This design was run with a modified .lib file in place of the original IHP SG13G2 PDK's. Gate delays, capacitances and power were changed (see the excerpt below), so these are not the results of the original IHP SG13G2. The PDK's .lef, .gds and wire RC files are unchanged.

<file path="src/rtl/countdown_display.sv">
// ============================================================================
// Module   : countdown_display
// Purpose  : Two-digit 7-segment countdown display (00..59) with zero-blink.
// Options  : define LEADING_ZERO_BLANK_EN to blank a leading zero tens digit.
// Revision : 1.0 - initial release
// ============================================================================
`default_nettype none

module countdown_display #(
  parameter int CLK_HZ   = 50_000_000,
  parameter int SCAN_HZ  = 1_000,
  parameter int BLINK_HZ = 2
) (
  input  logic       clk,
  input  logic       reset,
  input  logic [5:0] seconds_in,
  input  logic       load,
  output logic [6:0] seg_n,
  output logic [1:0] an_n,
  output logic       zero_flag
);

  localparam int SCAN_DIV  = CLK_HZ / (2 * SCAN_HZ);
  localparam int BLINK_DIV = CLK_HZ / (2 * BLINK_HZ);
  localparam int SCAN_W    = $clog2(SCAN_DIV + 1);
  localparam int BLINK_W   = $clog2(BLINK_DIV + 1);
  localparam logic [SCAN_W-1:0]  SCAN_LAST  = SCAN_W'(SCAN_DIV - 1);
  localparam logic [BLINK_W-1:0] BLINK_LAST = BLINK_W'(BLINK_DIV - 1);

  typedef enum logic {
    ONES = 1'b0,
    TENS = 1'b1
  } digit_t;

  logic [5:0]         value;
  logic [3:0]         tens;
  logic [3:0]         ones;
  logic [SCAN_W-1:0]  scan_cnt;
  logic [BLINK_W-1:0] blink_cnt;
  logic               blink_phase;
  digit_t             digit_sel;
  logic [6:0]         seg_next;
  logic [1:0]         an_next;

  function automatic logic [6:0] decode(input logic [3:0] d);
    case (d)
      4'd0:    decode = 7'h40;
      4'd1:    decode = 7'h79;
      4'd2:    decode = 7'h24;
      4'd3:    decode = 7'h30;
      4'd4:    decode = 7'h19;
      4'd5:    decode = 7'h12;
      4'd6:    decode = 7'h02;
      4'd7:    decode = 7'h78;
      4'd8:    decode = 7'h00;
      4'd9:    decode = 7'h10;
      default: decode = 7'h7F;
    endcase
  endfunction

  // Enable and pattern come from the same select so they always register as a pair.
  always_comb begin
    seg_next = decode(ones);
    an_next  = 2'b10;
    if (digit_sel == TENS) begin
      seg_next = decode(tens);
      an_next  = 2'b01;
`ifdef LEADING_ZERO_BLANK_EN
      if (tens == 4'd0) an_next = 2'b11;
`endif
    end
    if (zero_flag && blink_phase) an_next = 2'b11;
  end

  always_ff @(posedge clk or posedge reset) begin
    if (reset) begin
      value       <= 6'd59;
      tens        <= 4'd5;
      ones        <= 4'd9;
      zero_flag   <= 1'b0;
      scan_cnt    <= '0;
      blink_cnt   <= '0;
      blink_phase <= 1'b0;
      digit_sel   <= ONES;
      an_n        <= 2'b11;
      seg_n       <= 7'h7F;
    end else begin
      if (load) value <= (seconds_in > 6'd59) ? 6'd59 : seconds_in;

      tens      <= 4'(value / 6'd10);
      ones      <= 4'(value % 6'd10);
      zero_flag <= (value == 6'd0);

      if (scan_cnt == SCAN_LAST) begin
        scan_cnt  <= '0;
        digit_sel <= (digit_sel == ONES) ? TENS : ONES;
      end else begin
        scan_cnt <= scan_cnt + 1'b1;
      end

      if (blink_cnt == BLINK_LAST) begin
        blink_cnt   <= '0;
        blink_phase <= ~blink_phase;
      end else begin
        blink_cnt <= blink_cnt + 1'b1;
      end

      seg_n <= seg_next;
      an_n  <= an_next;
    end
  end

endmodule

`default_nettype wire

</file>
<file path="config.mk">
export PLATFORM = ihp-sg13g2
export DESIGN_NAME = countdown_display
export DESIGN_NICKNAME = d
export VERILOG_FILES = /design/src/rtl/countdown_display.sv
export SDC_FILE = /design/constraint.sdc
export NUM_CORES = 1
export LEC_CHECK = 0
export ABC_AREA = 1
export BUFFER_PORTS_ARGS = -buffer_cell sg13g2_buf_4
export CAP_MARGIN = 20
export CELL_PAD_IN_SITES_DETAIL_PLACEMENT = 2
export CELL_PAD_IN_SITES_GLOBAL_PLACEMENT = 2
export CORE_MARGIN = 24
export CORE_UTILIZATION = 40
export CTS_BUF_LIST = sg13g2_buf_4 sg13g2_buf_8
export CTS_CLUSTER_DIAMETER = 40
export DETAILED_ROUTE_END_ITERATION = 7
export LIB_FILES = /design/modified/sg13g2_stdcell_typ_1p20V_25C.lib
export PLACE_DENSITY = 0.78
export SLEW_MARGIN = 20
export SYNTH_ARGS = -nofsm -noshare
export SYNTH_HDL_FRONTEND = slang
export SYNTH_SLANG_ARGS = --single-unit
</file>
<file path="constraint.sdc">
create_clock -name clk -period 1.89 [get_ports clk]
set_clock_uncertainty 0.05 [all_clocks]
set_input_delay 0.2835 -clock clk [delete_from_list [all_inputs] [get_ports clk]]
set_output_delay 0.2835 -clock clk [all_outputs]
set_load 0.01 [all_outputs]
</file>
<file path="ihp-sg13g2_excerpts/config.mk">
# Excerpt of ihp-sg13g2/config.mk
# The design's config.mk overrides what is set with ?=.
export DONT_USE_CELLS += \
sg13g2_lgcp_1 \
sg13g2_sighold \
sg13g2_slgcp_1 \
sg13g2_dfrbp_2
export CORE_MARGIN ?= 17.5
export PLACE_DENSITY ?= 0.65
export MIN_ROUTING_LAYER    ?= Metal2
export MAX_ROUTING_LAYER    ?= Metal5
</file>
<file path="ihp-sg13g2_excerpts/tech.lef">
# Excerpt of ihp-sg13g2/lef/sg13g2_tech.lef
LAYER Metal2
  TYPE ROUTING ;
  DIRECTION VERTICAL ;
  PITCH 0.48 ;
  WIDTH 0.20 ;
END Metal2
LAYER Metal3
  TYPE ROUTING ;
  DIRECTION HORIZONTAL ;
  PITCH 0.42 ;
  WIDTH 0.20 ;
END Metal3
LAYER Metal4
  TYPE ROUTING ;
  DIRECTION VERTICAL ;
  PITCH 0.48 ;
  WIDTH 0.20 ;
END Metal4
LAYER Metal5
  TYPE ROUTING ;
  DIRECTION HORIZONTAL ;
  PITCH 0.42 ;
  WIDTH 0.20 ;
END Metal5
# Excerpt of ihp-sg13g2/lef/sg13g2_stdcell.lef
SITE CoreSite
  CLASS CORE ;
  SIZE 0.48 BY 3.78 ;
END CoreSite
</file>
<file path="ihp-sg13g2_excerpts/setRC.tcl">
# Excerpt of ihp-sg13g2/setRC.tcl
# Resistance in kohm and capacitance in pF, per um of wire. Final timing uses extracted values instead.
set_layer_rc -layer Metal2 -resistance 2.53519E-03 -capacitance 1.69121E-04
set_layer_rc -layer Metal3 -resistance 1.54329E-03 -capacitance 1.82832E-04
set_layer_rc -layer Metal4 -resistance 6.31424E-04 -capacitance 1.66454E-04
set_layer_rc -layer Metal5 -resistance 6.84051E-04 -capacitance 8.57431E-05
set_wire_rc -signal -resistance 2.07259E-03 -capacitance 1.73072E-04
set_wire_rc -clock -resistance 2.48603E-03 -capacitance 1.44812E-04
</file>
<file path="ihp-sg13g2_excerpts/modified/cells.lib">
/* modified .lib (not the original values) */
/* An excerpt, not the whole library; the values are the modified ones that the flow read. Cells:
   for some kinds of gate, the type with the most total area after synthesis of run 1. Some cells of
   the worst setup path after synthesis of run 1 are included. Some of that path's arcs have their
   delay table, with only the index points near the path's slews and loads. The other tables are
   samples, cut to their first index points. Other cells, attributes and tables are omitted. */
/* /design/modified/sg13g2_stdcell_typ_1p20V_25C.lib (modified) */
library (sg13g2_stdcell_typ_1p20V_25C) {
  delay_model : table_lookup;
  capacitive_load_unit (1,pf);
  leakage_power_unit : "1pW";
  time_unit : "1ns";
  voltage_unit : "1V";
  nom_voltage : 1.2;
  power_lut_template (POWER_7x7ds1) {
    variable_1 : input_transition_time;
    variable_2 : total_output_net_capacitance;
  }
  lu_table_template (TIMING_DELAY_7x7ds1) {
    variable_1 : input_net_transition;
    variable_2 : total_output_net_capacitance;
  }
  power_lut_template (passive_POWER_7x1ds1) {
    variable_1 : input_transition_time;
  }
  cell (sg13g2_a21o_1) {
    area : 12.7008;
    cell_leakage_power : 240.61;
    pin (X) {
      direction : "output";
      function : "((A1*A2)+B1)";
      max_capacitance : 0.3;
      timing () {
        related_pin : "A1";
        timing_sense : positive_unate;
        timing_type : combinational;
        cell_rise (TIMING_DELAY_7x7ds1) {
          index_1 ("0.0186, 0.0966, 0.174");
          index_2 ("0.001, 0.0234, 0.039");
          values ( \
            "0.0953071, 0.178723, 0.230658", \
            "0.137639, 0.221202, 0.273112", \
            "0.167639, 0.252527, 0.304478" \
          );
        }
      }
    }
    pin (A1) {
      direction : "input";
      capacitance : 0.0026904;
    }
    pin (A2) {
      direction : "input";
      capacitance : 0.00277927;
    }
    pin (B1) {
      direction : "input";
      capacitance : 0.00260531;
    }
  }
  cell (sg13g2_and3_1) {
    area : 12.7008;
    cell_leakage_power : 306.524;
    pin (X) {
      direction : "output";
      function : "(A*B*C)";
      max_capacitance : 0.3;
      timing () {
        related_pin : "A";
        timing_sense : positive_unate;
        timing_type : combinational;
        cell_rise (TIMING_DELAY_7x7ds1) {
          index_1 ("0.0186, 0.0966");
          index_2 ("0.001, 0.0234");
          values ( \
            "0.0800114, 0.147302", \
            "0.108313, 0.176058" \
          );
        }
      }
    }
    pin (A) {
      direction : "input";
      capacitance : 0.00291608;
    }
    pin (B) {
      direction : "input";
      capacitance : 0.00289157;
    }
    pin (C) {
      direction : "input";
      capacitance : 0.00290085;
    }
  }
  cell (sg13g2_buf_1) {
    area : 7.2576;
    cell_leakage_power : 200.777;
    pin (X) {
      direction : "output";
      function : "A";
      max_capacitance : 0.3;
      timing () {
        related_pin : "A";
        timing_sense : positive_unate;
        timing_type : combinational;
        cell_rise (TIMING_DELAY_7x7ds1) {
          index_1 ("0.0186, 0.0966, 0.174");
          index_2 ("0.001, 0.0234");
          values ( \
            "0.055168, 0.128", \
            "0.0921015, 0.165643", \
            "0.115205, 0.189565" \
          );
        }
      }
    }
    pin (A) {
      direction : "input";
      capacitance : 0.00276134;
    }
  }
  cell (sg13g2_dfrbpq_1) {
    area : 48.9888;
    cell_leakage_power : 908.718;
    pin (Q) {
      direction : "output";
      function : "IQ";
      max_capacitance : 0.3;
      timing () {
        related_pin : "CLK";
        timing_sense : non_unate;
        timing_type : rising_edge;
        cell_rise (TIMING_DELAY_7x7ds1) {
          index_1 ("0.0186, 0.0966");
          index_2 ("0.001, 0.0234");
          values ( \
            "0.104729, 0.148443", \
            "0.129902, 0.174" \
          );
        }
      }
    }
    pin (CLK) {
      direction : "input";
      capacitance : 0.00254811;
      internal_power () {
        rise_power (passive_POWER_7x1ds1) {
          index_1 ("0.0186, 0.0966, 0.174");
          values ( \
            "0.0102735, 0.00991427, 0.00993882" \
          );
        }
      }
    }
    pin (D) {
      direction : "input";
      capacitance : 0.00130605;
    }
    pin (RESET_B) {
      direction : "input";
      capacitance : 0.00467973;
    }
    ff (IQ,IQN) {
      clear : "RESET_B'";
      clocked_on : "CLK";
      next_state : "D";
    }
  }
  cell (sg13g2_inv_1) {
    area : 5.4432;
    cell_leakage_power : 97.0249;
    pin (Y) {
      direction : "output";
      function : "!(A)";
      max_capacitance : 0.3;
      internal_power () {
        related_pin : "A";
        rise_power (POWER_7x7ds1) {
          index_1 ("0.0186, 0.0966, 0.174");
          index_2 ("0.001, 0.0234, 0.039");
          values ( \
            "0.00141208, 0.00181585, 0.0018103", \
            "0.00141167, 0.00159109, 0.00166238", \
            "0.0015823, 0.00153929, 0.00158236" \
          );
        }
      }
    }
    pin (A) {
      direction : "input";
      capacitance : 0.00266673;
    }
  }
  cell (sg13g2_inv_2) {
    area : 7.2576;
    pin (Y) {
      direction : "output";
      function : "!(A)";
      max_capacitance : 0.6;
      timing () {
        related_pin : "A";
        timing_sense : negative_unate;
        timing_type : combinational;
        cell_rise (TIMING_DELAY_7x7ds1) {
          index_1 ("0.0186, 0.0966, 0.174");
          index_2 ("0.001, 0.0468, 0.078");
          values ( \
            "0.0159148, 0.0750289, 0.113519", \
            "0.0299605, 0.112777, 0.15281", \
            "0.0367806, 0.142493, 0.187331" \
          );
        }
      }
    }
    pin (A) {
      direction : "input";
      capacitance : 0.00527764;
    }
  }
  cell (sg13g2_nand2_1) {
    area : 7.2576;
    pin (Y) {
      direction : "output";
      function : "!(A*B)";
      max_capacitance : 0.3;
      timing () {
        related_pin : "A";
        timing_sense : negative_unate;
        timing_type : combinational;
        cell_rise (TIMING_DELAY_7x7ds1) {
          index_1 ("0.0186, 0.0966");
          index_2 ("0.001, 0.0234");
          values ( \
            "0.0181744, 0.0694882", \
            "0.0349645, 0.10361" \
          );
        }
      }
    }
    pin (A) {
      direction : "input";
      capacitance : 0.00305909;
    }
    pin (B) {
      direction : "input";
      capacitance : 0.00315681;
    }
  }
  cell (sg13g2_nand3_1) {
    area : 9.072;
    cell_leakage_power : 181.344;
    pin (Y) {
      direction : "output";
      function : "!(A*B*C)";
      max_capacitance : 0.3;
      internal_power () {
        related_pin : "C";
        rise_power (POWER_7x7ds1) {
          index_1 ("0.0186, 0.0966");
          index_2 ("0.001, 0.0234, 0.039");
          values ( \
            "0.00302688, 0.00304222, 0.00299124", \
            "0.00275363, 0.0029049, 0.00289744" \
          );
        }
      }
    }
    pin (A) {
      direction : "input";
      capacitance : 0.00305256;
    }
    pin (B) {
      direction : "input";
      capacitance : 0.00319006;
    }
    pin (C) {
      direction : "input";
      capacitance : 0.00315792;
    }
  }
  cell (sg13g2_nor2b_2) {
    area : 12.7008;
    pin (Y) {
      direction : "output";
      function : "!(A+!B_N)";
      max_capacitance : 0.6;
      timing () {
        related_pin : "A";
        timing_sense : negative_unate;
        timing_type : combinational;
        cell_rise (TIMING_DELAY_7x7ds1) {
          index_1 ("0.174, 0.3294");
          index_2 ("0.001, 0.0468");
          values ( \
            "0.0647884, 0.247613", \
            "0.079959, 0.308347" \
          );
        }
      }
    }
    pin (A) {
      direction : "input";
      capacitance : 0.00737315;
    }
    pin (B_N) {
      direction : "input";
      capacitance : 0.00348461;
    }
  }
  cell (sg13g2_nor3_1) {
    area : 9.072;
    cell_leakage_power : 191.119;
    pin (Y) {
      direction : "output";
      function : "!(A+B+C)";
      max_capacitance : 0.3;
    }
    pin (A) {
      direction : "input";
      capacitance : 0.00391427;
    }
    pin (B) {
      direction : "input";
      capacitance : 0.00392894;
    }
    pin (C) {
      direction : "input";
      capacitance : 0.00376839;
    }
  }
  cell (sg13g2_o21ai_1) {
    area : 9.072;
    cell_leakage_power : 314.067;
    pin (Y) {
      direction : "output";
      function : "!((A1+A2)*B1)";
      max_capacitance : 0.3;
      timing () {
        related_pin : "A1";
        timing_sense : negative_unate;
        timing_type : combinational;
        cell_rise (TIMING_DELAY_7x7ds1) {
          index_1 ("0.0186, 0.0966");
          index_2 ("0.001, 0.0234, 0.039");
          values ( \
            "0.0661731, 0.221391, 0.327674", \
            "0.0943948, 0.253472, 0.360035" \
          );
        }
      }
    }
    pin (A1) {
      direction : "input";
      capacitance : 0.00401214;
    }
    pin (A2) {
      direction : "input";
      capacitance : 0.00397531;
    }
    pin (B1) {
      direction : "input";
      capacitance : 0.00381946;
    }
  }
  cell (sg13g2_or4_1) {
    area : 14.5152;
    cell_leakage_power : 194.851;
    pin (X) {
      direction : "output";
      function : "(A+B+C+D)";
      max_capacitance : 0.3;
      timing () {
        related_pin : "A";
        timing_sense : positive_unate;
        timing_type : combinational;
        cell_rise (TIMING_DELAY_7x7ds1) {
          index_1 ("0.0186, 0.0966");
          index_2 ("0.001, 0.0234");
          values ( \
            "0.05404, 0.109753", \
            "0.088504, 0.144094" \
          );
        }
      }
    }
    pin (A) {
      direction : "input";
      capacitance : 0.00232906;
    }
    pin (B) {
      direction : "input";
      capacitance : 0.00224744;
    }
    pin (C) {
      direction : "input";
      capacitance : 0.00221795;
    }
    pin (D) {
      direction : "input";
      capacitance : 0.00214406;
    }
  }
  cell (sg13g2_xnor2_1) {
    area : 14.5152;
    cell_leakage_power : 484.97;
    pin (Y) {
      direction : "output";
      function : "!(A^B)";
      max_capacitance : 0.3;
      timing () {
        related_pin : "A";
        timing_sense : non_unate;
        timing_type : combinational;
        cell_rise (TIMING_DELAY_7x7ds1) {
          index_1 ("0.0186, 0.0966");
          index_2 ("0.001, 0.0234, 0.039");
          values ( \
            "0.0473246, 0.162181, 0.240422", \
            "0.0712859, 0.190167, 0.268725" \
          );
        }
      }
    }
    pin (A) {
      direction : "input";
      capacitance : 0.00730833;
    }
    pin (B) {
      direction : "input";
      capacitance : 0.0066148;
    }
  }
}
</file>
Results with the modified .lib:
; ---- Use of the excerpt's cells after synthesis of run 1
[synth_cell_usage]
columns = lib_cell, n, total_area_um2
row1 = dfrbpq_1, 64, 3135.3
row2 = inv_1, 87, 473.6
row3 = nand3_1, 42, 381.0
row4 = xnor2_1, 20, 290.3
row5 = nand2_1, 39, 283.0
row6 = o21ai_1, 27, 244.9
row7 = a21o_1, 6, 76.2
row8 = nor3_1, 7, 63.5
row9 = nor2b_2, 3, 38.1
row10 = inv_2, 4, 29.0
row11 = or4_1, 1, 14.5
row12 = and3_1, 1, 12.7
row13 = buf_1, 1, 7.3
row14 = types not in the excerpt (8), 41, 411.9
row15 = all cells, 343, 5461.3

; ---- Cell delays on the worst setup path before layout of run 1
; OpenSTA, ideal clock, no wires.
[synth_launch]
kind = reg-to-reg
launch_clock_arrival_ns = 0.0000
[synth_arcs]
columns = lib_cell, pins, edge_in_out, in_slew_ns, fanout, load_pF, arc_delay_ns
row1 = dfrbpq_1, CLK->Q, rise->rise, 0.0000, 4, 0.0165, 0.1288
row2 = nand3_1, A->Y, rise->fall, 0.0513, 2, 0.0118, 0.0980
row3 = inv_2, A->Y, fall->rise, 0.0982, 2, 0.0062, 0.0395
row4 = nand4_1, A->Y, rise->fall, 0.0311, 4, 0.0160, 0.1455
row5 = inv_1, A->Y, fall->rise, 0.1662, 1, 0.0031, 0.0522
row6 = nand4_1, A->Y, rise->fall, 0.0422, 2, 0.0118, 0.1217
row7 = inv_2, A->Y, fall->rise, 0.1318, 3, 0.0088, 0.0490
row8 = nand4_1, A->Y, rise->fall, 0.0399, 4, 0.0124, 0.1252
row9 = inv_1, A->Y, fall->rise, 0.1374, 1, 0.0031, 0.0482
row10 = nand4_1, A->Y, rise->fall, 0.0383, 5, 0.0292, 0.2321
row11 = nor2b_2, A->Y, fall->rise, 0.2750, 3, 0.0089, 0.1113
row12 = nand4_1, A->Y, rise->fall, 0.0971, 1, 0.0030, 0.0801
row13 = nand2_1, A->Y, fall->rise, 0.0662, 1, 0.0033, 0.0348
row14 = nand3_1, B->Y, rise->fall, 0.0268, 1, 0.0026, 0.0527
row15 = inv_1, A->Y, fall->rise, 0.0396, 1, 0.0013, 0.0238
[synth_capture]
arrival_time_ns = 1.3430
required_time_ns = 1.7633
path_slack_ns = 0.4204

Results with the modified .lib:
==> run_results.csv, run 1 <==
group,metric,value,unit
run_status,status,"finished with violations",
run_status,violations,"fanout limit",
floorplan,die_area,27200,um^2
timing,finalHoldViolations,0,
critical_path,startpoint_type,"flop",
floorplan,tap_cells,0,
routing,avgViaCountPerCell,5.63,
power_and_ir_drop,p_per_area,516,nW/um^2
place,hpwl,6920,um
clock_tree,h-tree-depth,4,
final_layout,fin_cells,400,
floorplan,start_util,0.413,
critical_path,rr_startpoint,"blink_cnt[0]$_DFF_PP0_",
timing,drv_fanout,1,
worst_hold_path,hold_path_depth,3,
critical_path,rrSetupSlack,0.25,ns
timing,fin_crit_sh,0.867,
floorplan,row_count,30,
global_routing,antenna_found_initial,0,
timing,tightest_slew,0.255,ns
critical_path,cp-end-kind,"flop",
worst_hold_path,hp-class,"primary input to flop",
place,placed_cells,377,
synthesis,synth_warnings,1,
synthesis,avgSynthCellArea,15.9,um^2
critical_path,crit_type,"flop to flop",
synthesis,netlist_area,5460,um^2
routing,drcViolationCount,0,
final_layout,mostFrequentLayoutCells,"inv_1, dfrbpq_1, nand3_1",
floorplan,boundaryPins,19,
worst_hold_path,hold_end,"value[1]$_DFFE_PP1P_",
synthesis,ys_dominant_reg_cell,"dfrbpq_1",
final_layout,layout-drive-gt1-share,0.105,
critical_path,required,2.17,ns
critical_path,rr_endpoint,"blink_cnt[22]$_DFF_PP0_",
timing,timing.hold.ws,0.0208,ns
clock_tree,cts_sinks,64,
global_routing,grt_max_degree,17,
power_and_ir_drop,p_leak,967,nW
floorplan,core,13200,um^2
flow_run,cap_violations,0,
timing,fin_ws,0.250,ns
routing,vias,2253,
routing,postRouteAntennaNets,0,
clock_tree,cts_setup_buffers,0,
global_routing,grt_usage,0.0501,
synthesis,synthCells,343,
critical_path,worst-path-max-fanout,4,
synthesis,synth.ff_latch_count,64,
timing,relSlewSlack,0.898,
routing,wl_per_cell,22.0,um
critical_path,arrival,1.92,ns
critical_path,r2r_cells,12,
timing,max_freq,610,MHz
floorplan,dieWidth,165,um
power_and_ir_drop,ir_drop,6250,uV
timing,period_minus_slack,1.64,ns
clock_tree,root_buffer,"buf_4",
routing,wl,8810,um
timing,finalSetupViolations,0,
routing,drt_iter0_markers,91,
timing,maxSlewViolCount,0,
clock_tree,cts_buffers,17,
final_layout,nets,411,
timing,setup_tns,0,ns
place,io_buffers,18,
place,gp_congestion,0.457,
floorplan,fp.dieH,165,um
synthesis,seq_area_frac_synth,0.574,
synthesis,ys_types,21,
clock_tree,clock_path_buffers,2,
routing,firstDrtPassIters,4,
final_layout,final_common_cell,"inv_1",
global_routing,grt_pass1_vias,2596,
power_and_ir_drop,total_power,0.00327,W
place,place_ws,0.261,ns
final_layout,area_growth_syn_to_layout,15.9,%
clock_tree,cts_tree,"done",
global_routing,grt.overflow.total,0,
final_layout,antenna_cells,0,
synthesis,synth_fp_nets,352,
clock_tree,clk_pin_slew,0.04,ns
global_routing,grt_pass1_wl,15400,um
worst_hold_path,min_from,"seconds_in[1]",
timing,rsz0062_at_grt,"false",
clock_tree,insertion_delay,0.41,ns
[metrics by stage]
step | instance area [um^2] | util
after global routing | 6330 | 0.478
final | 6330 | 0.478
after detailed placement | 5840 | 0.441
after floorplan | 5460 | -
after global placement | 5840 | 0.441
after CTS | 6310 | 0.477
[synth_stat cells, types with 4 or more instances]
| master | instances | share of area |
|---|---|---|
| nor3_1 | 7 | 0.012 |
| nand3_1 | 42 | 0.070 |
| a21o_1 | 6 | 0.014 |
| nand2b_1 | 12 | 0.020 |
| nand4_1 | 13 | 0.026 |
| nor2_1 | 6 | 0.0080 |
| inv_2 | 4 | 0.0053 |
| xnor2_1 | 20 | 0.053 |
| dfrbpq_1 | 64 | 0.57 |
| o21ai_1 | 27 | 0.045 |
| inv_1 | 87 | 0.087 |
| nor4_1 | 4 | 0.0080 |
| nand2_1 | 39 | 0.052 |
[where the power goes]
| group | switching [W] | internal (W) |
|---|---|---|
| logic | 0.000164 | 0.000154 |
| registers | 0.0000369 | 0.00180 |
| clock network | 0.000374 | 0.000735 |
[cells by family after synthesis]
group,count (synthesis),synth area share
AND/OR/NAND/NOR,131,0.213
XOR/XNOR,23,0.0611
AO/OA/AOI/OAI,33,0.0588
flip-flops,64,0.574
buffers and inverters,92,0.0934
[worst max path at each step]
stage | from | end | cells past startpoint
after floorplan | blink_cnt[0]$_DFF_PP0_ | blink_cnt[23]$_DFF_PP0_ | 14
after global placement | blink_cnt[0]$_DFF_PP0_ | blink_cnt[23]$_DFF_PP0_ | 15
after detailed placement | blink_cnt[0]$_DFF_PP0_ | blink_cnt[23]$_DFF_PP0_ | 15
after CTS | blink_cnt[0]$_DFF_PP0_ | blink_cnt[23]$_DFF_PP0_ | 15
after global routing | blink_cnt[0]$_DFF_PP0_ | blink_cnt[23]$_DFF_PP0_ | 15
final | blink_cnt[0]$_DFF_PP0_ | blink_cnt[22]$_DFF_PP0_ | 12
[per-layer routing]
metal   routed length [um]  part of all wire  track usage
Metal2                5070              0.58        0.130
Metal3                3710              0.42       0.0768
Metal5                   0                 0            0
Metal4                  29            0.0033            0
[registers in the layout (all words and copies together), names as in the netlist]
signal,flops
scan_cnt,15
digit_sel,1
ones,4
blink_cnt,24
value,6
blink_phase,1
seg_n,7
zero_flag,1
tens,3
an_n,2
[what timing repair did]
item / 4_1_cts / 5_1_grt
hold buffers: 5 / 1
hold endpoints to repair: 5 / 1
resized for setup: 0 / 0
[area by class of cell]
| type | instances | area [um^2] |
|---|---|---|
| inverter | 91 | 503 |
| timing repair buffer | 41 | 483 |
| multi-input combinational | 187 | 1820 |
| fill | 855 | 6900 |
| sequential | 64 | 3140 |
| clock buffer | 17 | 392 |
[worst max-delay path, cell delays in order (launching register included)]
cell and delay [ns]:
dfrbpq_1 0.15, nand3_1 0.11, inv_2 0.05, nand4_1 0.17
inv_1 0.06, nand4_1 0.14, inv_2 0.06, nand4_1 0.15
inv_1 0.06, nand4_1 0.22, nor2b_2 0.13, nand3_1 0.12
xnor2_1 0.10
Power figures use the tool's default switching activity.
==> run 2, diff against run 1 <==
Settings changed: CAP_MARGIN 20 to 10, PLACE_DENSITY 0.78 to unset, PLACE_DENSITY_LB_ADDON set to 0.1.
Results with the modified .lib:
==> run_results.csv, run 2 (synthesis gave the netlist of run 1 again) <==
group,metric,value,unit
timing,finalHoldViolations,0,
critical_path,startpoint_type,"flop",
final_layout,fin_area,6340,um^2
final_layout,antenna_cells,0,
place,place_ws,0.217,ns
power_and_ir_drop,p_per_area,513,nW/um^2
critical_path,critPathMaxStageDelay,0.16,ns
final_layout,reg_top3,"blink_cnt (24), scan_cnt (15), seg_n (7)",
clock_tree,cts_buffers,17,
clock_tree,cts_tree,"done",
floorplan,start_util,0.413,
final_layout,final_common_cell,"inv_1",
floorplan,core,13200,um^2
place,io_buffers,18,
timing,finalSetupViolations,0,
floorplan,fp.dieH,165,um
timing,tightest_slew,0.262,ns
floorplan,row_count,30,
clock_tree,insertion_delay,0.40,ns
timing,drv_fanout,1,
timing,period_minus_slack,1.57,ns
place,hpwl,6620,um
timing,relSlewSlack,0.896,
routing,drt_iter0_markers,75,
timing,setup_tns,0,ns
critical_path,path_cells,"nand3_1, inv_2, nand4_1, inv_1, nand4_1, inv_2, nand4_1, inv_1, nand4_1, buf_4, inv_2, nand3_1, inv_2, nand4_1, nand3_1, inv_1",
routing,postRouteAntennaNets,0,
final_layout,largest_register_ffs,24,
power_and_ir_drop,ir_drop,6480,uV
routing,wl,8640,um
critical_path,cp-end-kind,"flop",
power_and_ir_drop,p_leak,970,nW
power_and_ir_drop,p_seq_frac,0.564,
power_and_ir_drop,combinationalPowerShare,0.094,
floorplan,boundaryPins,19,
clock_tree,h-tree-depth,4,
timing,fin_crit_sh,0.833,
routing,firstDrtPassIters,4,
global_routing,grt_usage,0.0480,
final_layout,area_growth_syn_to_layout,16.2,%
place,gp_congestion,0.462,
final_layout,mostFrequentLayoutCells,"inv_1, dfrbpq_1, nand3_1",
flow_run,cap_violations,0,
critical_path,path_buf_inv,8,
floorplan,dieWidth,165,um
power_and_ir_drop,swShare,0.174,
timing,fin_ws,0.316,ns
critical_path,path_delay_family,"simple AND/OR/NAND/NOR gates",
timing,maxSlewViolCount,0,
worst_hold_path,hp-class,"primary input to flop",
final_layout,nets,412,
timing,rsz0062_at_grt,"false",
critical_path,slowest_stage,"nand4_1",
critical_path,required,2.17,ns
power_and_ir_drop,internal-power,0.00269,W
clock_tree,clock_path_buffers,2,
final_layout,finish.utilization,0.480,
clock_tree,clk_pin_slew,0.04,ns
power_and_ir_drop,clock_power_share,0.342,
global_routing,grt_pass1_wl,14800,um
power_and_ir_drop,total_power,0.00325,W
global_routing,grt_max_degree,17,
clock_tree,cts_resized,0,
run_status,violations,"fanout limit",
timing,max_freq,635,MHz
critical_path,crit_type,"flop to flop",
routing,vias,2246,
floorplan,tap_cells,0,
power_and_ir_drop,p_sw,0.000567,W
routing,drcViolationCount,0,
critical_path,worst-path-max-fanout,5,
critical_path,worst_path_most_repeated_cell,"nand4_1",
global_routing,grt_pass1_vias,2622,
clock_tree,cts_sinks,64,
global_routing,antenna_found_initial,0,
critical_path,arrival,1.85,ns
floorplan,die_area,27200,um^2
place,postPlaceCellArea,5830,um^2
clock_tree,root_buffer,"buf_4",
run_status,status,"finished with violations",
final_layout,layout-drive-gt1-share,0.110,
routing,wl_per_cell,21.5,um
routing,avgViaCountPerCell,5.60,
final_layout,max_flop_register,"blink_cnt",
global_routing,grt.overflow.total,0,
run 2: cell count changes in the layout (fill, tap and decap cells not counted), sizes merged:
| cell | change |
|---|---|
| buf | +1 |
run 2: area by class of cell:
class,instances,area [um^2]
clock buffers,17,392
repair buffers,42,499
inverters,91,503
multi-input cells,187,1820
fillers,839,6880
flip-flops and latches,64,3140
run 2: stage by stage:
stage	hold WS (ns)	std cells
after detailed placement	0.0883	375
after global routing	0.00133	401
after CTS	0.00110	397
after global placement	0.0863	375
final	0.0219	401
after floorplan	0.0770	343
run 2: final timing paths:
| kind | from | to | slack [ns] | depth (start not counted) |
|---|---|---|---|---|
| setup / recovery | blink_cnt[0]$_DFF_PP0_ | blink_cnt[23]$_DFF_PP0_ | 0.32 | 16 |
| hold / removal | seconds_in[1] | value[1]$_DFFE_PP1P_ | 0.02 | 3 |
| setup reg to reg | blink_cnt[0]$_DFF_PP0_ | blink_cnt[23]$_DFF_PP0_ | 0.32 | 16 |
| hold reg to reg | value[0]$_DFFE_PP1P_ | ones[0]$_DFF_PP1_ | 0.09 | 0 |
| max in group asynchronous | reset | zero_flag$_DFF_PP0_ | 1.23 | 4 |
| min in group asynchronous | reset | scan_cnt[0]$_DFF_PP0_ | 0.03 | 2 |
run 2: power groups by stage:
stage	sequential [W]	clock (W)	combinational, W
6_report	0.00184	0.00111	0.000306
5_1_grt	0.00184	0.00121	0.000348
4_1_cts	0.00184	0.00114	0.000312
3_5_place_dp	0.00185	0	0.000304
3_3_place_gp	0.00185	0	0.000298
2_1_floorplan	0.00185	0	0.000166
run 2: repair_timing:
| item | CTS | global route |
|---|---|---|
| setup endpoints to repair | 0 | 1 |
| hold buffers | 5 | 1 |
| hold endpoints to repair | 5 | 1 |
| setup buffers | 0 | 3 |
run 2: metal layers:
layer	vias up	GRT usage	wire length (um)
Metal5	-	0	0
Metal4	0	0	65
Metal3	14	0.0822	3890
Metal2	983	0.113	4680
Metal1	1249	-	-
run 2: worst min-delay path, cell delays in order:
cell and delay, ns:
buf_4 0.07, nand2b_1 0.05, o21ai_1 0.05
==> run 3, diff against run 2 <==
Clock period 1.89 ns to 1.6 ns, I/O delays scaled along.
Results with the modified .lib:
==> run_results.csv, run 3 (synthesis gave the netlist of run 1 again) <==
group,metric,value,unit
clock_tree,insertion_delay,0.40,ns
timing,finalSetupViolations,0,
run_status,violations,"fanout limit",
routing,drt_iter0_markers,76,
power_and_ir_drop,p_seq_frac,0.565,
floorplan,row_count,30,
global_routing,metal4_usage,0,
timing,tightest_slew,0.257,ns
place,hpwl,6840,um
clock_tree,root_buffer,"buf_4",
place,io_buffers,18,
routing,postRouteAntennaNets,0,
power_and_ir_drop,internal-power,0.00318,W
clock_tree,clock_path_buffers,2,
final_layout,final_common_cell,"inv_1",
final_layout,largest_register_ffs,24,
run_status,status,"finished with violations",
routing,avgViaCountPerCell,5.60,
global_routing,grt_busiest_layer,"Metal2",
clock_tree,clk_pin_slew,0.04,ns
floorplan,core,13200,um^2
critical_path,crit_type,"flop to flop",
power_and_ir_drop,p_leak,964,nW
routing,wl,9060,um
final_layout,nets,416,
final_layout,area_growth_syn_to_layout,17.1,%
global_routing,grtUsagemetal2,0.131,
final_layout,max_flop_register,"blink_cnt",
flow_run,cap_violations,0,
final_layout,reg_top3,"blink_cnt (24), scan_cnt (15), seg_n (7)",
final_layout,antenna_cells,0,
timing,fin_ws,0.156,ns
critical_path,required,1.88,ns
floorplan,fp.dieH,165,um
power_and_ir_drop,clock_power_share,0.339,
clock_tree,cts_sinks,64,
global_routing,grt_pass1_wl,15500,um
clock_tree,h-tree-depth,4,
floorplan,die_area,27200,um^2
power_and_ir_drop,p_per_area,600,nW/um^2
floorplan,dieWidth,165,um
critical_path,startpoint_type,"flop",
global_routing,grt_pass1_vias,2619,
critical_path,worst-path-max-fanout,4,
timing,setup_tns,0,ns
place,postPlaceCellArea,5860,um^2
power_and_ir_drop,combinationalPowerShare,0.096,
floorplan,start_util,0.413,
place,place_ws,0.103,ns
timing,rsz0062_at_grt,"false",
power_and_ir_drop,swShare,0.172,
final_layout,mostFrequentLayoutCells,"inv_1, dfrbpq_1, nand3_1",
timing,relSlewSlack,0.897,
worst_hold_path,hp-class,"primary input to async pin",
floorplan,tap_cells,0,
critical_path,arrival,1.72,ns
final_layout,fin_area,6390,um^2
timing,finalHoldViolations,0,
timing,max_freq,692,MHz
place,gp_congestion,0.464,
routing,wl_per_cell,22.4,um
final_layout,n_fill_cell,840,
floorplan,boundaryPins,19,
global_routing,grt_max_degree,17,
global_routing,grt_usage,0.0501,
global_routing,antenna_found_initial,0,
final_layout,layout-drive-gt1-share,0.114,
power_and_ir_drop,ir_drop,4820,uV
timing,maxSlewViolCount,0,
timing,fin_crit_sh,0.903,
global_routing,use_metal3,0.0759,
critical_path,cp-end-kind,"flop",
routing,vias,2267,
power_and_ir_drop,p_sw,0.000660,W
global_routing,grt.overflow.total,0,
timing,drv_fanout,1,
clock_tree,cts_buffers,17,
routing,drcViolationCount,0,
clock_tree,cts_tree,"done",
timing,period_minus_slack,1.44,ns
routing,firstDrtPassIters,4,
-- run 3: worst paths after layout --
check	startpoint	endpoint	slack, ns	depth (start not counted)
setup / recovery	blink_cnt[0]$_DFF_PP0_	blink_cnt[23]$_DFF_PP0_	0.16	16
hold / removal	reset	scan_cnt[4]$_DFF_PP0_	0.08	2
setup reg to reg	blink_cnt[0]$_DFF_PP0_	blink_cnt[23]$_DFF_PP0_	0.16	16
hold reg to reg	value[0]$_DFFE_PP1P_	ones[0]$_DFF_PP1_	0.10	0
max in group asynchronous	reset	blink_cnt[2]$_DFF_PP0_	0.96	4
min in group clk	value[0]$_DFFE_PP1P_	ones[0]$_DFF_PP1_	0.10	0
-- run 3: power groups by stage --
stage / combinational [W] / sequential [W] / clock, W
finish: 0.000367 / 0.00217 / 0.00130
global route: 0.000419 / 0.00218 / 0.00141
CTS: 0.000378 / 0.00217 / 0.00134
detailed placement: 0.000363 / 0.00219 / 0
global placement: 0.000353 / 0.00219 / 0
floorplan: 0.000197 / 0.00218 / 0
-- run 3: layer usage --
metal   wire (um)  part of all wire  vias up
Metal5          0                 0        -
Metal4         18            0.0020        0
Metal3       3830              0.42        8
Metal2       5210              0.58      999
Metal1          -                 -     1260
-- run 3: area by class of cell --
type	instances	area [um^2]	share of cell area
Inverter	91	503	0.0786
Timing Repair Buffer	46	544	0.0851
Multi-Input combinational cell	187	1820	0.285
Sequential cell	64	3140	0.490
Clock buffer	17	392	0.0613
-- run 3: timing repair --
item | 4_1_cts | 5_1_grt
hold endpoints to repair | 6 | 0
setup buffers | 0 | 3
hold buffers | 7 | 0
gates resized for setup | 0 | 1
endpoints found under the setup margin | 0 | 2
-- run 3: metrics by stage --
step                      std cells  hold WS [ns]  total power (W)  utilization
final                           405        0.0791          0.00384        0.483
after CTS                       402        0.0459          0.00388        0.481
after global placement          378        0.0864          0.00254        0.443
after detailed placement        378        0.0873          0.00255        0.443
after global routing            405        0.0627          0.00401        0.483
after floorplan                 343        0.0770          0.00238            -
-- run 3: critical path: stages, from the launching register on --
cell and delay (ns):
dfrbpq_1 0.15, nand3_1 0.11, inv_2 0.04, nand4_1 0.08
inv_1 0.04, nand4_1 0.14, inv_2 0.06, nand4_1 0.10
inv_1 0.05, nand4_1 0.08, buf_4 0.12, inv_2 0.02
nand3_1 0.12, inv_2 0.06, nand4_1 0.07, nand3_1 0.04
inv_1 0.03
